$ cat src/rtl/arith_result_fifo.sv
// arith_result_fifo
// Show-ahead result buffer that sits behind the 8-bit multiply/divide unit.
// It takes {product, quotient, divide-by-zero} triples through a valid/ready
// handshake, returns them in order, and keeps a saturating count of accepted
// divide-by-zero results. Outputs come only from registers, so there is no
// combinational path from in_* to out_*.
module arith_result_fifo #(
  parameter int DATA_W = 8,
  parameter int DEPTH  = 4,
  parameter int ZCNT_W = 8
) (
  input  logic                       clk,
  input  logic                       rst_n,
  input  logic                       in_valid,
  output logic                       in_ready,
  input  logic [DATA_W-1:0]          mult_in,
  input  logic [DATA_W-1:0]          div_in,
  input  logic                       div_zero_in,
  output logic                       out_valid,
  input  logic                       out_ready,
  output logic [DATA_W-1:0]          mult_out,
  output logic [DATA_W-1:0]          div_out,
  output logic                       div_zero_out,
  output logic [$clog2(DEPTH):0]     count,
  output logic [ZCNT_W-1:0]          zero_cnt
);

  localparam int PTR_W = $clog2(DEPTH);
  localparam int CNT_W = PTR_W + 1;

  // Payload storage, one array per field.
  logic [DATA_W-1:0] mult_mem_q [DEPTH];
  logic [DATA_W-1:0] div_mem_q  [DEPTH];
  logic              zero_mem_q [DEPTH];

  logic [PTR_W-1:0]  wr_ptr_q, wr_ptr_d;
  logic [PTR_W-1:0]  rd_ptr_q, rd_ptr_d;
  logic [CNT_W-1:0]  count_q, count_d;
  logic [ZCNT_W-1:0] zero_cnt_q, zero_cnt_d;

  logic push;
  logic pop;

  // Handshake qualifiers and next-state for pointers, occupancy and statistics.
  always_comb begin
    // NOTE: every always_comb output gets a default first so no path can infer a latch.
    in_ready   = (count_q != CNT_W'(DEPTH));
    out_valid  = (count_q != '0);
    push       = in_valid & in_ready;
    pop        = out_valid & out_ready;
    wr_ptr_d   = wr_ptr_q;
    rd_ptr_d   = rd_ptr_q;
    count_d    = count_q;
    zero_cnt_d = zero_cnt_q;

    // Pointers are power-of-two wide, so the natural overflow gives the wrap.
    if (push) wr_ptr_d = wr_ptr_q + PTR_W'(1);
    if (pop)  rd_ptr_d = rd_ptr_q + PTR_W'(1);

    case ({push, pop})
      2'b10:   count_d = count_q + CNT_W'(1);
      2'b01:   count_d = count_q - CNT_W'(1);
      default: count_d = count_q;
    endcase

    // Saturate at all-ones instead of wrapping.
    if (push && div_zero_in && (zero_cnt_q != {ZCNT_W{1'b1}}))
      zero_cnt_d = zero_cnt_q + ZCNT_W'(1);
  end

  // Control state register with synchronous active-low reset.
  always_ff @(posedge clk) begin
    // NOTE: sequential state uses non-blocking assignments so every register samples pre-edge values.
    if (!rst_n) begin
      wr_ptr_q   <= '0;
      rd_ptr_q   <= '0;
      count_q    <= '0;
      zero_cnt_q <= '0;
    end else begin
      wr_ptr_q   <= wr_ptr_d;
      rd_ptr_q   <= rd_ptr_d;
      count_q    <= count_d;
      zero_cnt_q <= zero_cnt_d;
    end
  end

  // Payload write on an accepted push.
  always_ff @(posedge clk) begin
    // NOTE: storage is deliberately not reset; empty entries are never visible because outputs are masked by out_valid.
    if (rst_n && push) begin
      mult_mem_q[wr_ptr_q] <= mult_in;
      div_mem_q[wr_ptr_q]  <= div_in;
      zero_mem_q[wr_ptr_q] <= div_zero_in;
    end
  end

  // Show-ahead head outputs, forced to zero while empty.
  always_comb begin
    mult_out     = '0;
    div_out      = '0;
    div_zero_out = 1'b0;
    if (count_q != '0) begin
      mult_out     = mult_mem_q[rd_ptr_q];
      div_out      = div_mem_q[rd_ptr_q];
      div_zero_out = zero_mem_q[rd_ptr_q];
    end
  end

  assign count    = count_q;
  assign zero_cnt = zero_cnt_q;

endmodule

$ cat config.mk
export PLATFORM = ihp-sg13g2
export DESIGN_NAME = arith_result_fifo
export DESIGN_NICKNAME = d
export VERILOG_FILES = /design/src/rtl/arith_result_fifo.sv
export SDC_FILE = /design/constraint.sdc
export NUM_CORES = 1
export LEC_CHECK = 0
export ABC_AREA = 1
export BUFFER_PORTS_ARGS = -buffer_cell sg13g2_buf_2
export CAP_MARGIN = 40
export CORE_ASPECT_RATIO = 1.5
export CORE_MARGIN = 20
export CORE_UTILIZATION = 58
export DETAILED_ROUTE_END_ITERATION = 10
export PLACE_DENSITY = 0.82
export SYNTH_ARGS = -nofsm -noshare
export SYNTH_HDL_FRONTEND = slang
export SYNTH_SLANG_ARGS = --single-unit
$ cat constraint.sdc
create_clock -name clk -period 1.2 [get_ports clk]
set_input_delay 0.24 -clock clk [delete_from_list [all_inputs] [get_ports clk]]
set_output_delay 0.24 -clock clk [all_outputs]
set_load 0.005 [all_outputs]
* Word-level counts from Yosys, hierarchy flattened
Memories as Yosys holds them, arrays and structs flattened. A register that Yosys moved wholly into a read port is not among the register bits. Cells that the tools add are included.
Word-level totals: memories kept 3, word-level logic and storage cells 35, memory bits (writable) 68, register bits 15
Memory list:
- div_mem_q | depth 4, width 8, rd ports 1, clocked after memory_dff 1, wr ports 1, line 33 | logic [DATA_W-1:0] div_mem_q [DEPTH];
- mult_mem_q | depth 4, width 8, rd ports 1, clocked after memory_dff 1, wr ports 1, line 32 | logic [DATA_W-1:0] mult_mem_q [DEPTH];
- zero_mem_q | depth 4, width 1, rd ports 1, clocked after memory_dff 1, wr ports 1, line 34 | logic zero_mem_q [DEPTH];
Operators by class: reduce and logical (&&, ||, !) cells 5, bitwise gates (word level) 2, add/subtract/negate cells 5, multiplexer cells 12, equal/unequal tests 4
Operators by type and width (count):
- 8-bit two-way mux | 2
- 2-bit two-way mux | 6
- 8-bit by 1-bit adder with 8-bit output (second input constant) | 1
- 8-bit != test (second input constant) | 1
- 3-bit case mux with 2 select lines | 1
- 2-bit by 1-bit adder with 2-bit output (second input constant) | 2
- 3-bit by 1-bit adder with 3-bit output (second input constant) | 1
- 1-bit logical AND | 3
- 1-bit two-way mux | 3
- 3-bit != test (second input constant) | 1
- 3-bit nonzero test | 1
- 3-bit by 1-bit subtractor with 3-bit output (second input constant) | 1
- 1-bit AND | 2
- 2-bit by 1-bit == test with 1-bit output (second input constant) | 1
- 2-bit == test (second input constant) | 1
- 2-bit nonzero test | 1

* Longest topological paths before layout
depth after elaboration 5, gate-level depth with buffers 9

* Worst setup path before layout
No wires, ideal clock.
kind reg-to-reg, start point register zero_cnt_q[0] (netlist: zero_cnt[0]), end point register zero_cnt_q[0] (netlist: zero_cnt[0]), slack 0.221 ns, arrival time 0.860 ns, cell stages (with the launch flop) 9, clock period less this slack 0.979 ns, data required time 1.082 ns, cells stage by stage dfrbpq_1 > nand3_1 > nor3_2 > nand4_1 > buf_4 > nand2_2 > inv_2 > nor2_1 > nor2_1
Between the ends: word-level cells in the longest chain between the ends 2, elaborated cells on any way between the ends 3, classes of those cells 1 x add/sub; 1 x eq/ne; 1 x reduce/logical
RTL lines:
- start: declaration | line 39 | logic [ZCNT_W-1:0] zero_cnt_q, zero_cnt_d;
- start signal: assignment | line 83 | zero_cnt_q <= zero_cnt_d;
- parallel branches: the longest is 2 deep, another holds 8-bit by 1-bit adder with 8-bit output
Parallel ways; which one is timed is not known. A chain may end at the register's enable or synchronous reset.

==> reports/results.txt <==
The tool flagged a number of max-cap violations equal to 0. The leading area contributor after synthesis was sg13g2_dfrbpq_1. For the initial standard-cell utilization of the core, the log shows 59.8%. For the non-filler instance count after layout, the log shows 692.

TritonCTS built the clock tree. The I/O pin total was 51. STA classifies the critical path endpoint as a primary output. The time the final worst path needs with I/O delays and setup came out at 1.34 ns. The number of antenna violations at the first check in global routing was 0. In this run the remaining antenna-violating nets after routing total 0.

Cell at the root of the clock tree: sg13g2_buf_4. Clock tree synthesis inserted a total of 17 buffers. Total of buffers placed on input and output ports: 50. The power density over the cells came out at 867 mW/mm2.

The checks that failed: max-fanout violations, negative setup slack. The die height was 180 um. The tools report the first-pass GRT wire length as 23400 um. Summing all flip-flop and latch instances after layout gives 0.00417 mm2. The signal on the critical path passes through inv_4 > buf_16 > buf_2 > buf_8 > nand2b_1 > nand3_1 > a21oi_1 > buf_2. For the worst setup path, the data required time is 0.96 ns. In this run the cell area of the synthesized design comes to 0.00754 mm2. Count of warnings emitted by yosys: 1. The tools report the routed wire length as 16000 um. The layout has 493 filler cells.

Synthesis handed over a netlist of 481 instances. Data on the critical path arrives at its endpoint at 1.10 ns. Dividing the detail-routed wire length by the instance count gives 23.1 um. The final antenna diode count is 0.

The largest vdd supply drop is 0.00596 V. In the post-synthesis netlist, the biggest area contributors are sg13g2_dfrbpq_1, sg13g2_o21ai_1, sg13g2_nand2_1. Of the post-synthesis cell area, the dominant cell type holds 55.2%. In this run the number of H-tree levels came out at 4.

The via count of the first global-routing pass was 3679; the number of sinks on the clock net was 85. The x dimension of the die is 133 um. For the timing-limited maximum frequency, the log shows 744 MHz. The run finished, with violations left. Slowest cell on the critical path: sg13g2_dfrbpq_2. The top cell types in the final layout, fill and taps aside, are sg13g2_o21ai_1, sg13g2_tiehi, sg13g2_nand2_1. Clock latency on the worst-skew pair, taken at its later pin, is 0.34 ns. The tools report the full die area as 0.0239 mm2.

Broken down by cell family, the worst path's largest delay share belongs to buffers and inverters. The post-route fraction of the period consumed by the critical path was 112%; the final hold violation count was 0. In this run the worst hold path is classified as input port to flop. Max-fanout violation count: 1.

Entering global routing, the biggest net connects 17 pins. In this run the deepest clock path goes through 2 buffers. The number of hold buffers added after CTS was 0. Leaving out fill and tap cells, the most frequent cell in the layout is sg13g2_o21ai_1.

The final worst setup slack is -0.144 ns. The worst setup path is of the flop to primary output kind. Measured against its own limit, the worst slew margin works out to 92.2%. In the final design database the tool counted 704 nets. The number of placed instances, taps included, is 637. Before CTS, the worst setup slack after placement is -0.0851 ns.

After clock tree synthesis, the clock-pin slew on the worst setup and hold paths is 0.03 ns. For the leakage component of the power, the log shows 239 nW. Cells with a size suffix above 1 make up 23.1% of the layout.

Among the stages of the critical path, the cell type that occurs most often is sg13g2_buf_2. Summed over all nets, wire length on Metal4 after detailed routing comes to 1060 um. The initial DRC count was 278. Synthesis inferred 85 register bits. STA classifies the critical path startpoint as a flop. For this block, wires on Metal2 add up to 9220 um. The area of combinational cells with multiple inputs is 0.00288 mm2, and the area growth from synthesis to final layout is 32.8%. The detailed-router iteration count before antenna repair came out at 4. After synthesis, the netlist uses 23 different library cells. Across the routed clock network, the largest skew measured is 0.00713 ns.

Setup repair after global routing could not meet its margin everywhere. The flow inserted 0 tap cells. At the pin with the least slew margin, the transition time is 0.196 ns. The congestion estimate from routability-driven global placement came to 0.507. For this run, the slowest stage of the critical path takes 0.20 ns. The final number of setup-violating endpoints was 17. The highest net fanout along the worst path works out to 6. The total area inside the core boundary comes to 0.0126 mm2. Total power for the finished layout comes to 8.69 mW.

The number of vias after detailed routing is 3914. Max-slew violation total from the final report: 0. The tools report the site row count as 36. In the routed design, unresolved DRC markers number 0. Sequential cell area fraction in the yosys report: 55.2%. For the post-detailed-placement half-perimeter wirelength, the log shows 10400 um. Wire segments on Metal3 add up to 5660 um in the final route. The tools report the smallest hold slack as 0.135 ns. The via-per-instance ratio is 5.66, and the leftover overflow at the end of global routing is 0. Global routing used 8.92% of the available tracks across all layers.

The critical path contains buffers and inverters numbering 5 combined. The mean instance size in the synthesized netlist is 15.7 um2.
worst reg2reg max path: stages (launching register included):
cell	delay, ns
sg13g2_dfrbpq_2	0.20
sg13g2_nor2_2	0.04
sg13g2_buf_2	0.09
sg13g2_a21oi_2	0.11
sg13g2_buf_2	0.11
sg13g2_nand3_1	0.14
sg13g2_buf_4	0.13
sg13g2_buf_1	0.08
sg13g2_buf_1	0.08
sg13g2_nand2_2	0.03
sg13g2_o21ai_1	0.04
final timing paths:
check	startpoint	slack (ns)	to	cells past startpoint
setup / recovery	flop	-0.14	div_out[6]	8
hold / removal	mult_in[2]	0.14	mult_mem_q[0][2]	3
setup reg to reg	count[1]	0.02	div_mem_q[1][0]	10
hold reg to reg	mult_mem_q[0][6]	0.29	mult_mem_q[0][6]	2
flip-flops by register name, summed over array words and instances (netlist names), named ones only:
signal,flops
zero_mem_q,4
wr_ptr_q,2
mult_mem_q,32
div_mem_q,32
count,3
rd_ptr_q,2
zero_cnt,8
routing by layer:
metal,vias up,track usage [%],share of wire [%]
Metal2,1769,25.6,58
Metal3,174,12.0,35
Metal5,-,0,0.13
Metal4,2,0,6.6
Metal1,1969,-,-
logic make-up after synthesis:
logic type      synth area share (%)
buf+inv                         8.37
other cells                   0.0962
simple gates                    19.2
xor+xnor                       0.770
compound gates                  16.3
flops                           55.2
cell type report:
type | instances | area share, %
clock buffers | 17 | 3.91
clock inverters | 11 | 0.598
inverters | 50 | 3.02
multi-input cells | 316 | 28.7
flip-flops and latches | 85 | 41.7
tie cells | 85 | 6.16
repair buffers | 128 | 15.9
cells in the mapped netlist, drive strengths merged:
library cell  instances
a21oi                44
buf                  29
dfrbpq               85
inv                  50
nand2                88
nand2b               36
nand3                27
nand4                 2
nor2                 16
nor2b                 3
nor3                  5
o21ai                91
tiehi                 1
xnor2                 4
per-stage QoR:
stage               instance area, um2  utilization [%]  setup TNS, ns
global route                     10000             79.5          -3.49
CTS                               9590             76.1          -1.94
finish                           10000             79.5          -1.83
detailed placement                8720             69.2         -0.382
floorplan                         8150                -              0
global placement                  8710             69.1              0
timing repair:
item                       4_1_cts  5_1_grt
setup buffers                    9       18
resized for setup               58       47
pin swaps                       17       20
setup endpoints to repair       22       82
power by group:
group	switching [mW]	total [mW]	internal [mW]
Sequential	0.260	5.09	4.83
Combinational	0.940	1.82	0.875
Clock	0.748	1.78	1.03
Note: power is estimated with default switching activity, not from simulation.
